<file path="src/rtl/registrador_piso_pkg.sv">
// Shared definitions for the parallel register path (transmitter and receiver).
package registrador_piso_pkg;

    localparam int unsigned REG_N = 8;

    typedef enum logic [1:0] {
        ST_IDLE  = 2'd0,
        ST_SHIFT = 2'd1,
        ST_DONE  = 2'd2
    } state_t;

endpackage

</file>
<file path="src/rtl/registrador_piso_contador_bits.sv">
// contador_bits: up-counter with async clear, sync clear and count enable.
module contador_bits #(
    parameter int unsigned W = 4
) (
    input  logic         clk,
    input  logic         clr,
    input  logic         sclr,
    input  logic         en,
    output logic [W-1:0] q
);

    always_ff @(posedge clk or posedge clr) begin
        if (clr) begin
            q <= '0;
        end else if (sclr) begin
            q <= '0;
        end else if (en) begin
            q <= q + W'(1);
        end
    end

endmodule

</file>
<file path="src/rtl/registrador_piso.sv">
// Parallel-in/serial-out transmit register with load handshake and done pulse.
// Optional even parity bit after the data bits when PARITY_EN is defined.
module registrador_piso
    import registrador_piso_pkg::*;
#(
    parameter int unsigned N         = REG_N,
    parameter bit          MSB_FIRST = 1'b1
) (
    input  logic         clk,
    input  logic         clr,
    input  logic [N-1:0] d,
    input  logic         load,
    output logic         ready,
    output logic         sout,
    output logic         sout_valid,
    output logic         done
);

`ifdef PARITY_EN
    localparam int unsigned F = N + 1;
`else
    localparam int unsigned F = N;
`endif
    localparam int unsigned CW = $clog2(N + 2);

    state_t          state;
    state_t          state_nx;
    logic [N-1:0]    sreg;
    logic [CW-1:0]   cnt;
    logic            capture;
    logic            last_bit;
`ifdef PARITY_EN
    logic            par;
`endif

    function automatic logic head_bit(input logic [N-1:0] w);
        return MSB_FIRST ? w[N-1] : w[0];
    endfunction

    function automatic logic [N-1:0] advance(input logic [N-1:0] w);
        return MSB_FIRST ? {w[N-2:0], 1'b0} : {1'b0, w[N-1:1]};
    endfunction

    contador_bits #(.W(CW)) u_cnt (
        .clk  (clk),
        .clr  (clr),
        .sclr (capture),
        .en   (state == ST_SHIFT),
        .q    (cnt)
    );

    // Next-state decode; the counter holds the index of the bit currently on sout.
    always_comb begin
        state_nx = state;
        capture  = 1'b0;
        last_bit = 1'b0;
        case (state)
            ST_IDLE: begin
                if (load) begin
                    capture  = 1'b1;
                    state_nx = ST_SHIFT;
                end
            end
            ST_SHIFT: begin
                if (cnt == CW'(F - 1)) begin
                    last_bit = 1'b1;
                    state_nx = ST_DONE;
                end
            end
            ST_DONE:  state_nx = ST_IDLE;
            default:  state_nx = ST_IDLE;
        endcase
    end

    // The head bit is registered straight into sout, so sreg keeps only the remaining bits.
    always_ff @(posedge clk or posedge clr) begin
        if (clr) begin
            state      <= ST_IDLE;
            sreg       <= '0;
            sout       <= 1'b0;
            sout_valid <= 1'b0;
            done       <= 1'b0;
            ready      <= 1'b1;
`ifdef PARITY_EN
            par        <= 1'b0;
`endif
        end else begin
            state <= state_nx;
            done  <= 1'b0;
            if (capture) begin
                sreg       <= advance(d);
                sout       <= head_bit(d);
                sout_valid <= 1'b1;
                ready      <= 1'b0;
`ifdef PARITY_EN
                par        <= ^d;
`endif
            end else if (last_bit) begin
                sout       <= 1'b0;
                sout_valid <= 1'b0;
                done       <= 1'b1;
            end else if (state == ST_SHIFT) begin
`ifdef PARITY_EN
                sout <= (cnt == CW'(N - 1)) ? par : head_bit(sreg);
`else
                sout <= head_bit(sreg);
`endif
                sreg <= advance(sreg);
            end else if (state == ST_DONE) begin
                ready <= 1'b1;
            end
        end
    end

endmodule
</file>
<file path="config.mk">
export PLATFORM = ihp-sg13g2
export DESIGN_NAME = registrador_piso
export DESIGN_NICKNAME = d
export VERILOG_FILES = /design/src/rtl/registrador_piso_pkg.sv /design/src/rtl/registrador_piso_contador_bits.sv /design/src/rtl/registrador_piso.sv
export SDC_FILE = /design/constraint.sdc
export NUM_CORES = 1
export LEC_CHECK = 0
export BUFFER_PORTS_ARGS = -buffer_cell sg13g2_buf_2
export CAP_MARGIN = 10
export CORE_AREA = 24 24 87 90
export CTS_BUF_LIST = sg13g2_buf_4
export CTS_CLUSTER_SIZE = 4
export DETAILED_ROUTE_END_ITERATION = 7
export DIE_AREA = 0 0 111 114
export PLACE_DENSITY = 0.56
export RECOVER_POWER = 100
export SYNTH_ARGS = -nofsm -noshare
export SYNTH_HDL_FRONTEND = slang
export SYNTH_SLANG_ARGS = --single-unit
</file>
<file path="constraint.sdc">
create_clock -name clk -period 1 [get_ports clk]
set_input_delay 0.1 -clock clk [delete_from_list [all_inputs] [get_ports clk]]
set_output_delay 0.1 -clock clk [all_outputs]
set_load 0.03 [all_outputs]
</file>
==> results of run 1 <==
## layer usage
metal	routed length [µm]	GRT usage, %	up-vias
Metal5	0	0	-
Metal3	994	4.63	0
Metal2	1200	6.94	226
Metal4	0	0	0
Metal1	-	-	327
## through the flow
| stage | utilization, % | setup slack [ns] | instances |
|---|---|---|---|
| floorplan | - | 0.233 | 80 |
| global placement | 40.2 | 0.117 | 95 |
| detailed placement | 40.2 | 0.119 | 95 |
| CTS | 42.6 | 0.0996 | 103 |
| global route | 42.1 | 0.00863 | 103 |
| finish | 42.1 | 0.122 | 103 |
## cells by family after synthesis
kind of cell,count (synthesis),share of synthesized area [%]
AOI/OAI and AO/OA,20,14.8
xor gates and xnor gates,1,1.02
buffers and inverters,15,8.28
DFF,17,58.5
and+or+nand+nor,27,17.5
## worst paths after layout
check | slack [ns] | endpoint | cells past startpoint
hold / removal | 0.09 | sreg[1]$_DFFE_PP0P_ | 3
min in group asynchronous | 0.22 | sout_valid$_DFFE_PP0P_ | 2
setup reg to reg | 0.12 | sreg[6]$_DFFE_PP0P_ | 5
setup / recovery | 0.12 | sreg[6]$_DFFE_PP0P_ | 5
hold reg to reg | 0.29 | ready$_DFFE_PP1P_ | 2
max in group asynchronous | 0.47 | sreg[3]$_DFFE_PP0P_ | 3
## registers in the layout (all words and copies together) (netlist names)
signal	count
u_cnt.q	4
done	1
state	2
sout	1
sout_valid	1
ready	1
sreg	7
## area by class of cell
cell class,count,area share [%]
flip-flops and latches,17,52.0
clock buffers,5,4.54
clock inverters,3,1.02
repair buffers,18,9.30
inverters,12,4.08
multi-input cells,48,29.0
## power breakdown
group          total (µW)  internal [µW]  switching, µW
logic                 609            245            363
clock network         347            192            155
registers            1420           1320            102
## cells in the final DEF (no fill, tap or decap), drive strengths merged
master and count:
a21o 2, a21oi 7, a221oi 1, a22oi 6, and2 2, buf 23, dfrbpq 17, inv 15
nand2 7, nand2b 2, nand3 6, nor2 4, nor2b 2, nor3 3, o21ai 4, or2 1
xnor2 1
## critical path: cells and delay by family (launching register included)
family                 cells  cell delay [ns]
buffers and inverters      1             0.16
AND/OR/NAND/NOR            2             0.24
flip-flops                 1             0.20
AO/OA/AOI/OAI              2             0.14
==> results.md, run 1 <==
| Step | Result | Reported |
|---|---|---|
| placement | HPWL after DPL | 1720 µm |
| die | Tap cells | 0 |
| detailed routing | Drt first pass iters | 4 |
| sta | Number of setup violations in the final report | 0 |
| yosys | Synth area leaders | sg13g2_dfrbpq_1 (58%), sg13g2_inv_1 (4.6%), sg13g2_a22oi_1 (4.6%) |
| worst setup path | Critical path arrival | 0.93 ns |
| yosys | Count of mapped cells out of synthesis | 80 |
| clock network | Clock tree root driver cell | sg13g2_buf_4 |
| worst setup path | Worst endpoint required time | 1.05 ns |
| yosys | #FFs+latches synth | 17 |
| yosys | Most frequent cells after synthesis | sg13g2_dfrbpq_1 (17), sg13g2_inv_1 (12) |
| clock network | Hold_buf cts | 0 |
| power | Leakage power | 0.144 µW |
| yosys | Distinct cell type count after synthesis | 23 |
| die | Die width | 111 µm |
| power | Maximum vdd ir drop | 4.87 mV |
| clock network | H-tree lvl count | 2 |
| power | Total power density per cell area | 1480 nW/µm² |
| sta | Achievable clock frequency | 1140 MHz |
| clock network | Post-CTS setup buffers | 0 |
| cells and area | Count of nets after finishing | 113 |
| sta | Setup_tns | 0 ns |
| worst setup path | Crit path max fanout | 7 |
| die | I/O pins | 15 |
| worst setup path | Origin of the critical flop-to-flop path | state[0]$_DFFE_PP0P_ |
| worst setup path | CP Launch Point | state[0]$_DFFE_PP0P_ |
| cells and area | Seq. cell area | 833 µm² |
| grt | Wire length of the first global-routing pass | 3740 µm |
| grt | Number of antenna violations at the first check in global routing | 0 |
| grt | Number of global-route vias before repair | 618 |
| sta | Number of pins with negative max-slew slack in the final report | 0 |
| clock network | Clock transition at the register clock pins on the worst setup and hold paths after CTS | 0.04 ns |
| detailed routing | WL/cell | 21.3 µm |
| yosys | Sequential-to-total area share from yosys stat | 58.5% |
| detailed routing | Number of nets still failing antenna checks after routing | 0 |
| detailed routing | Post-DR vias/cell | 5.37 |
| placement | Number of buffers inserted by port buffering | 14 |
| detailed routing | DRC marker count from the first detailed-route iteration | 30 |
| yosys | Share of the synthesized area in the top cell type | 58.5% |
| worst setup path | Standard cell with the maximum stage delay on the critical path | sg13g2_dfrbpq_1 |
| sta | Worst Clk Skew | 0.00229 ns |
| clock network | Max Root-Sink Buffers | 2 |
| power | PnR Total Power | 2370 µW |
| sta | Clock period minus final worst setup slack | 0.878 ns |
| yosys | Net count after synthesis | 91 |
| grt | Total global routing track utilization | 2.82% |
| status | Status | finished clean |
| yosys | Yosys Warn Count | 1 |
| die | Placeable Area | 3800 µm² |
| grt | Maximum number of pins on one net before global-route repair | 9 |
| sta | Number of max-fanout violations in the final report | 0 |
| grt | Total gr overflow | 0 |
| sta | Worst slew slack as a fraction of its limit | 90.5% |
| min path | Worst min-delay path class | in2reg |
| cells and area | Design area | 1600 µm² |
| yosys | Dominant cell by count in the synthesized netlist | sg13g2_dfrbpq_1 |
| sta | Final period utilization | 87.8% |
| die | Die outline area | 12700 µm² |
| detailed routing | Total number of vias | 553 |
| clock network | Total clock buffers created by CTS | 5 |
| die | Initial Utilization | 37.5% |
| clock network | Clock latency on the worst-skew pair | 0.18 ns |
| detailed routing | Drc violations | 0 |
| sta | Slew at the pin closest to its max-slew limit | 0.237 ns |
| placement | Last weighted congestion value of the routability-driven placer | 0.481 |
| clock network | Clk sink count | 17 |
| die | Row cnt | 16 |
| detailed routing | Total Routed Length | 2190 µm |
| die | Vertical extent of the die | 114 µm |
| yosys | Per-instance average area after synthesis | 17.8 µm² |
| worst setup path | Crit path kind | reg2reg |
| cells and area | Syn-to-layout area delta | 12.4% |
| clock network | Clock tree from TritonCTS | built |
| worst setup path | Cell chain of the critical path | nand2b_1 > nor2_2 > buf_1 > a21oi_1 > a22oi_1 |
| cells and area | Filler cell count in the final layout | 242 |
| cells and area | Area of the multi-input gates | 464 µm² |
| run | Maximum Capacitance Violations | 0 |
| yosys | Largest area contributor in the synthesized netlist | sg13g2_dfrbpq_1 |
| sta | Hold Fails Final Rpt | 0 |
| worst setup path | Crit-path max cell delay | 0.20 ns |
| cells and area | Share of layout cells above drive strength 1 | 19.4% |
| worst setup path | Category of the worst setup path capture point | flip-flop |
| sta | Minimum hold slack | 0.0874 ns |
| placement | Total cell area at the placement stage | 1530 µm² |
| worst setup path | Kind of launch point of the worst setup path | flip-flop |
| yosys | Cell Area, Synth | 1420 µm² |
| sta | RSZ-0062 raised after global routing | false |
| clock network | Resized Gates After CTS | 0 |
| yosys | Commonest register cell after synthesis | sg13g2_dfrbpq_1 |
| min path | Startpoint of the lowest-slack hold path | d[0] |
| cells and area | Antenna fix cells | 0 |
Power figures use the tool's default switching activity.
==> run 2, diff against run 1 <==
--- a/config.mk
+++ b/config.mk
@@ -5,6 +5,7 @@
 export SDC_FILE = /design/constraint.sdc
 export NUM_CORES = 1
 export LEC_CHECK = 0
+export ABC_AREA = 1
 export BUFFER_PORTS_ARGS = -buffer_cell sg13g2_buf_2
 export CAP_MARGIN = 10
 export CORE_AREA = 24 24 87 90
==> constraint.sdc (replaced) <==
create_clock -name clk -period 0.9 [get_ports clk]
set_input_delay 0.09 -clock clk [delete_from_list [all_inputs] [get_ports clk]]
set_output_delay 0.09 -clock clk [all_outputs]
set_load 0.03 [all_outputs]
==> run 2 against run 1 <==
Routed wire length is 10% higher; via count is 9.8% higher; clock power is 14% higher; total power is 14% higher; critical path depth is 2 higher; sequential share of layout area is 2.8 points lower; global-route usage is 0.30 points higher; fmax is 8.7% higher; highest routed layer is now Metal4.
==> results.md, run 2 <==
| Step | Result | Reported |
|---|---|---|
| status | Status | finished clean |
| cells and area | Most common cell after layout, fill and taps aside | sg13g2_nand2_1 |
| clock network | Clock transition at the register clock pins on the worst setup and hold paths after CTS | 0.04 ns |
| worst setup path | Terminus of the critical flop-to-flop path | sreg[5]$_DFFE_PP0P_ |
| detailed routing | Wire length the detailed router placed on Metal2 | 1380 µm |
| sta | Achievable clock frequency | 1240 MHz |
| yosys | Distinct cell type count after synthesis | 17 |
| cells and area | Syn-to-layout area delta | 19.2% |
| sta | Clock period minus final worst setup slack | 0.807 ns |
| run | Maximum Capacitance Violations | 0 |
| detailed routing | Metal4 routed wirelength | 6 µm |
| detailed routing | WL/cell | 20.4 µm |
| grt | Total global routing track utilization | 3.12% |
| min path | Worst min-delay path class | in2reg |
| worst setup path | Critical path arrival | 0.87 ns |
| worst setup path | Minimum setup slack among reg-to-reg paths | 0.09 ns |
| detailed routing | Drt first pass iters | 2 |
| die | Placeable Area | 3800 µm² |
| clock network | H-tree lvl count | 2 |
| worst setup path | Origin of the critical flop-to-flop path | u_cnt.q[1]$_DFFE_PP0P_ |
| power | Total power density per cell area | 1600 nW/µm² |
| placement | HPWL after DPL | 1890 µm |
| worst setup path | Crit path kind | reg2reg |
| yosys | Synth area leaders | sg13g2_dfrbpq_1 (58%), sg13g2_nand2_1 (12%), sg13g2_o21ai_1 (5.7%) |
| detailed routing | Total number of vias | 607 |
| yosys | Dominant cell by count in the synthesized netlist | sg13g2_nand2_1 |
| cells and area | Share of layout cells above drive strength 1 | 25.4% |
| clock network | Clock tree root driver cell | sg13g2_buf_4 |
| yosys | Per-instance average area after synthesis | 16.4 µm² |
| detailed routing | Drc violations | 0 |
| cells and area | Most frequent cells in the layout | sg13g2_nand2_1 (22), sg13g2_dfrbpq_1 (15), sg13g2_inv_1 (12), sg13g2_buf_2 (12), sg13g2_buf_1 (12) |
| grt | Number of global-route vias before repair | 652 |
| yosys | Count of mapped cells out of synthesis | 87 |
| yosys | #FFs+latches synth | 17 |
| yosys | Net count after synthesis | 98 |
| detailed routing | DRC marker count from the first detailed-route iteration | 26 |
| cells and area | Leading registers by flop count | sreg: 7 flops, u_cnt.q: 4 flops, state: 2 flops |
| sta | Slew at the pin closest to its max-slew limit | 0.247 ns |
| min path | Startpoint of the lowest-slack hold path | d[0] |
| sta | Setup_tns | 0 ns |
| clock network | Clock latency on the worst-skew pair | 0.19 ns |
| yosys | Commonest register cell after synthesis | sg13g2_dfrbpq_1 |
| sta | Minimum hold slack | 0.0749 ns |
| die | Initial Utilization | 37.5% |
| clock network | Clk sink count | 17 |
| worst setup path | Kind of launch point of the worst setup path | flip-flop |
| sta | Number of setup violations in the final report | 0 |
| cells and area | Antenna fix cells | 0 |
| die | Die width | 111 µm |
| detailed routing | Number of nets still failing antenna checks after routing | 0 |
| yosys | Cell Area, Synth | 1420 µm² |
| detailed routing | Total Routed Length | 2410 µm |
| yosys | Sequential-to-total area share from yosys stat | 58.5% |
| clock network | Total clock buffers created by CTS | 5 |
| worst setup path | Worst endpoint required time | 0.96 ns |
| worst setup path | Standard cell with the maximum stage delay on the critical path | sg13g2_dfrbpq_1 |
| sta | Worst Clk Skew | 0.00301 ns |
| detailed routing | Metal3 wire len | 1030 µm |
| worst setup path | Kind of cell with the highest combined delay on the critical path | simple AND/OR/NAND/NOR gates |
| yosys | Share of the synthesized area in the top cell type | 58.5% |
| sta | RSZ-0062 raised after global routing | false |
| yosys | Largest area contributor in the synthesized netlist | sg13g2_dfrbpq_1 |
| worst setup path | Endpoint of the most critical setup path | sreg[5]$_DFFE_PP0P_ |
| placement | Last weighted congestion value of the routability-driven placer | 0.470 |
| sta | Number of max-fanout violations in the final report | 0 |
| worst setup path | Total stage count of the critical path | 7 |
| grt | Total gr overflow | 0 |
| power | Maximum vdd ir drop | 5.85 mV |
| clock network | Clock tree from TritonCTS | built |
| clock network | Max Root-Sink Buffers | 2 |
| yosys | Yosys Warn Count | 1 |
| die | Vertical extent of the die | 114 µm |
| die | Tap cells | 0 |
| sta | Worst slew slack as a fraction of its limit | 90.1% |
| sta | Final period utilization | 89.7% |
| worst setup path | Crit path max fanout | 6 |
| die | Die outline area | 12700 µm² |
| placement | Minimum setup slack after placement | 0.0609 ns |
| sta | Number of pins with negative max-slew slack in the final report | 0 |
| detailed routing | Post-DR vias/cell | 5.14 |
| sta | Hold Fails Final Rpt | 0 |
| worst setup path | Length in cells of the worst reg-to-reg path | 7 |
| die | Row cnt | 16 |
| cells and area | Largest register FFs | 7 |
| grt | Maximum number of pins on one net before global-route repair | 9 |
| worst setup path | Cell chain of the critical path | nand2_2 > nor2_2 > nor2_2 > nor2_2 > buf_2 > nand2_1 > o21ai_1 |
| die | I/O pins | 15 |
| yosys | Most frequent cells after synthesis | sg13g2_nand2_1 (23), sg13g2_dfrbpq_1 (17), sg13g2_inv_1 (9), sg13g2_o21ai_1 (9), sg13g2_nor2_1 (6) |
| worst setup path | Worst path buffer plus inverter count | 1 |
| cells and area | Count of nets after finishing | 128 |
| grt | Wire length of the first global-routing pass | 3960 µm |
| grt | Number of antenna violations at the first check in global routing | 0 |
| power | Leakage power | 0.135 µW |
| worst setup path | CP Launch Point | u_cnt.q[1]$_DFFE_PP0P_ |
| min path | Hold Path Stages | 3 |
| sta | Post-route setup slack | 0.0926 ns |
| worst setup path | Crit-path max cell delay | 0.21 ns |
| cells and area | Largest reg by FF count | sreg |
| worst setup path | Cell type with the highest occurrence count on the critical path | sg13g2_nor2_2 |
| worst setup path | Category of the worst setup path capture point | flip-flop |
| placement | Number of buffers inserted by port buffering | 14 |
## run 2: cell types whose count changed after synthesis, moves of 4 or more
cell and delta:
sg13g2_a21oi_1 -4, sg13g2_o21ai_1 +5, sg13g2_nand2_1 +17, sg13g2_a22oi_1 -5
## run 2: worst min-delay path by stage
stage and to:
6_report sreg[1]$_DFFE_PP0P_, 3_5_place_dp sreg[1]$_DFFE_PP0P_, 5_1_grt sreg[2]$_DFFE_PP0P_, 3_3_place_gp sreg[1]$_DFFE_PP0P_, 2_1_floorplan sreg[1]$_DFFE_PP0P_, 4_1_cts sreg[1]$_DFFE_PP0P_
## run 2: area by class of cell
type                            instances  area (µm²)
Timing Repair Buffer                   25         210
Clock buffer                            5        72.6
Fill cell                             250        2100
Clock inverter                          3        16.3
Sequential cell                        17         836
Multi-Input combinational cell         58         506
Inverter                               10        56.2
## run 2: stage by stage
step	cell area, µm²	std cells	total power [µW]	utilization [%]
finish	1700	118	2720	44.7
global route	1700	118	2900	44.7
CTS	1690	117	2730	44.5
detailed placement	1600	109	2330	42.1
global placement	1600	109	2320	42.1
floorplan	1420	87	2120	-
## run 2: report_power, final
group	total [µW]	switching, µW	internal, µW
Sequential	1560	116	1450
Clock	395	181	214
Combinational	758	450	308
## run 2: timing repair
| action | in CTS | in global routing |
|---|---|---|
| setup buffers | 0 | 1 |
| setup endpoints to repair | 0 | 7 |
| hold buffers | 0 | 0 |
| resized for setup | 0 | 4 |
## run 2: worst min-delay path: stages
cell and delay [ns]:
sg13g2_buf_2 0.06, sg13g2_inv_1 0.03, sg13g2_o21ai_1 0.06
## run 2: kinds of logic (layout without fill, tap and decap cells)
kind of cell           Yosys count  count (layout)  share of synthesized area (%)
flip-flops                      17              17                           58.5
buffers and inverters           12              43                           6.24
AO/OA/AOI/OAI                   14              14                           9.55
AND/OR/NAND/NOR                 44              44                           25.7
## run 2: metal layers
| metal | GRT usage [%] | share of wire (%) | up-vias |
|---|---|---|---|
| Metal5 | 0 | 0 | - |
| Metal1 | - | - | 349 |
| Metal3 | 4.80 | 43 | 2 |
| Metal4 | 0 | 0.25 | 0 |
| Metal2 | 8.14 | 57 | 256 |
==> run 3, diff against run 2 <==
--- a/config.mk
+++ b/config.mk
@@ -6,7 +6,7 @@
 export NUM_CORES = 1
 export LEC_CHECK = 0
 export ABC_AREA = 1
-export BUFFER_PORTS_ARGS = -buffer_cell sg13g2_buf_2
+export BUFFER_PORTS_ARGS = -buffer_cell sg13g2_buf_4
 export CAP_MARGIN = 10
 export CORE_AREA = 24 24 87 90
 export CTS_BUF_LIST = sg13g2_buf_4
==> run 3 against run 2 <==
Via count is 0.33% lower; total power hardly changed; sequential share of layout area is 2.1 points lower; routed wire length is 5.4% lower; count of clock-buffer cells in the layout stayed put; flip-flop and latch count stayed put; clock power hardly changed; clock skew is 0.0030 ns higher; design area is 4.5% higher; combinational power is 1% higher; largest power group unchanged.
==> results.md, run 3 (synthesized netlist as in run 2, its figures left out) <==
| Step | Result | Reported |
|---|---|---|
| cells and area | Largest reg by FF count | sreg |
| sta | Clock period minus final worst setup slack | 0.821 ns |
| cells and area | Largest register FFs | 7 |
| sta | Number of pins with negative max-slew slack in the final report | 0 |
| worst setup path | Category of the worst setup path capture point | flip-flop |
| worst setup path | Critical path arrival | 0.88 ns |
| clock network | Clock transition at the register clock pins on the worst setup and hold paths after CTS | 0.04 ns |
| die | Initial Utilization | 37.5% |
| clock network | H-tree lvl count | 2 |
| min path | Hold Path Stages | 3 |
| grt | Number of antenna violations at the first check in global routing | 0 |
| worst setup path | Cell type with the highest occurrence count on the critical path | sg13g2_nor2_2 |
| die | Vertical extent of the die | 114 µm |
| clock network | Max Root-Sink Buffers | 2 |
| sta | Minimum hold slack | 0.0750 ns |
| clock network | Clock tree from TritonCTS | built |
| worst setup path | Length in cells of the worst reg-to-reg path | 7 |
| sta | Achievable clock frequency | 1220 MHz |
| power | Leakage power | 0.133 µW |
| clock network | Clock tree root driver cell | sg13g2_buf_4 |
| clock network | Total clock buffers created by CTS | 5 |
| detailed routing | Post-DR vias/cell | 5.04 |
| cells and area | Leading registers by flop count | sreg: 7 flops, u_cnt.q: 4 flops, state: 2 flops |
| worst setup path | Terminus of the critical flop-to-flop path | sreg[1]$_DFFE_PP0P_ |
| worst setup path | Worst endpoint required time | 0.96 ns |
| detailed routing | Metal4 routed wirelength | 0 µm |
| worst setup path | Kind of launch point of the worst setup path | flip-flop |
| placement | Number of buffers inserted by port buffering | 14 |
| sta | Number of max-fanout violations in the final report | 0 |
| power | P_sw | 725 µW |
| clock network | Clock latency on the worst-skew pair | 0.19 ns |
| power | Fraction of power spent switching nets | 26.7% |
| detailed routing | Total Routed Length | 2280 µm |
| placement | Last weighted congestion value of the routability-driven placer | 0.471 |
| placement | Minimum setup slack after placement | 0.0515 ns |
| power | Share of total power in the clock network | 14.5% |
| grt | Wire length of the first global-routing pass | 3690 µm |
| grt | Number of global-route vias before repair | 619 |
| die | I/O pins | 15 |
| cells and area | Antenna fix cells | 0 |
| sta | Final period utilization | 91.2% |
| power | Combinational group share of total power | 28.3% |
| cells and area | Syn-to-layout area delta | 24.6% |
| detailed routing | Drt first pass iters | 4 |
| sta | Setup_tns | 0 ns |
| die | Die outline area | 12700 µm² |
| power | Total power density per cell area | 1530 nW/µm² |
| worst setup path | Minimum setup slack among reg-to-reg paths | 0.08 ns |
| worst setup path | Worst path buffer plus inverter count | 1 |
| sta | Worst slew slack as a fraction of its limit | 90.5% |
| status | Status | finished clean |
| die | Tap cells | 0 |
| grt | Maximum number of pins on one net before global-route repair | 9 |
| cells and area | Filler cell count in the final layout | 242 |
| worst setup path | Crit path kind | reg2reg |
| grt | Total gr overflow | 0 |
| worst setup path | Origin of the critical flop-to-flop path | u_cnt.q[0]$_DFFE_PP0P_ |
| detailed routing | Wire length the detailed router placed on Metal2 | 1300 µm |
| cells and area | Share of layout cells above drive strength 1 | 24.2% |
| die | Placeable Area | 3800 µm² |
| worst setup path | Crit-path max cell delay | 0.20 ns |
| run | Maximum Capacitance Violations | 0 |
| clock network | Hold_buf cts | 0 |
| placement | HPWL after DPL | 1780 µm |
| power | Sequential cell fraction of total power | 57.2% |
| sta | Hold Fails Final Rpt | 0 |
| worst setup path | Cell chain of the critical path | nand2_2 > nor2_2 > nor2_2 > nor2_2 > buf_2 > nand2_1 > o21ai_1 |
| detailed routing | Metal3 wire len | 978 µm |
| power | P_int | 1990 µW |
| sta | Number of setup violations in the final report | 0 |
| sta | RSZ-0062 raised after global routing | false |
| detailed routing | Number of nets still failing antenna checks after routing | 0 |
| detailed routing | DRC marker count from the first detailed-route iteration | 23 |
| cells and area | Most frequent cells in the layout | sg13g2_nand2_1 (23), sg13g2_dfrbpq_1 (15), sg13g2_buf_4 (14) |
| detailed routing | Drc violations | 0 |
| min path | Worst min-delay path class | in2reg |
| detailed routing | Total number of vias | 605 |
| detailed routing | WL/cell | 19.0 µm |
| die | Row cnt | 16 |
| clock network | Clk sink count | 17 |
| sta | Slew at the pin closest to its max-slew limit | 0.237 ns |
| sta | Worst Clk Skew | 0.00598 ns |
| worst setup path | Standard cell with the maximum stage delay on the critical path | sg13g2_dfrbpq_2 |
| cells and area | Count of nets after finishing | 130 |
| min path | Hold EP | sreg[1]$_DFFE_PP0P_ |
| power | Maximum vdd ir drop | 7.78 mV |
| worst setup path | Kind of cell with the highest combined delay on the critical path | simple AND/OR/NAND/NOR gates |
| die | Die width | 111 µm |
| worst setup path | CP Launch Point | u_cnt.q[0]$_DFFE_PP0P_ |
| sta | Post-route setup slack | 0.0790 ns |
| worst setup path | Crit path max fanout | 6 |
| grt | Total global routing track utilization | 2.81% |
| cells and area | Most common cell after layout, fill and taps aside | sg13g2_nand2_1 |
| min path | Startpoint of the lowest-slack hold path | d[0] |
==> run 3: timing repair <==
action	4_1_cts	5_1_grt
setup buffers	0	3
resized for setup	0	2
setup endpoints to repair	0	5
==> run 3: cell type report <==
class / count / area (µm²) / share of cell area (%)
clock buffer: 5 / 72.6 / 4.09
clock inverter: 3 / 16.3 / 0.920
inverter: 10 / 56.2 / 3.17
multi-input combinational: 58 / 503 / 28.3
sequential: 17 / 836 / 47.1
timing repair buffer: 27 / 290 / 16.4
==> run 3: worst max path at each step <==
| stage | cells after the start | slack, ns | to |
|---|---|---|---|
| detailed placement | 7 | 0.05 | sreg[1]$_DFFE_PP0P_ |
| floorplan | 4 | 0.13 | sreg[3]$_DFFE_PP0P_ |
| global route | 6 | 0.0007 | sreg[7]$_DFFE_PP0P_ |
| finish | 7 | 0.08 | sreg[1]$_DFFE_PP0P_ |
| CTS | 7 | 0.04 | sreg[1]$_DFFE_PP0P_ |
| global placement | 7 | 0.07 | sreg[5]$_DFFE_PP0P_ |
==> run 3: power groups by stage <==
| stage | clock network [µW] | logic [µW] | registers, µW |
|---|---|---|---|
| after detailed placement | 0 | 807 | 1560 |
| after global placement | 0 | 806 | 1560 |
| after floorplan | 0 | 546 | 1580 |
| after CTS | 405 | 813 | 1550 |
| final | 395 | 767 | 1550 |
| after global routing | 435 | 876 | 1580 |
==> run 3: tightest hold or removal path: stages <==
cell	delay, ns
sg13g2_buf_4	0.06
sg13g2_inv_1	0.03
sg13g2_o21ai_1	0.05
==> run 3: stage by stage <==
stage | area (µm²) | power, µW | utilization, % | instances
floorplan | 1420 | 2120 | - | 87
global placement | 1690 | 2370 | 44.4 | 109
detailed placement | 1690 | 2370 | 44.4 | 109
CTS | 1780 | 2770 | 46.8 | 117
global route | 1770 | 2890 | 46.7 | 120
finish | 1770 | 2710 | 46.7 | 120
==> run 3: layer usage <==
| layer | GRT usage [%] | up-vias | part of all wire, % |
|---|---|---|---|
| Metal2 | 6.94 | 252 | 57 |
| Metal5 | 0 | - | 0 |
| Metal1 | - | 353 | - |
| Metal4 | 0 | 0 | 0 |
| Metal3 | 4.60 | 0 | 43 |
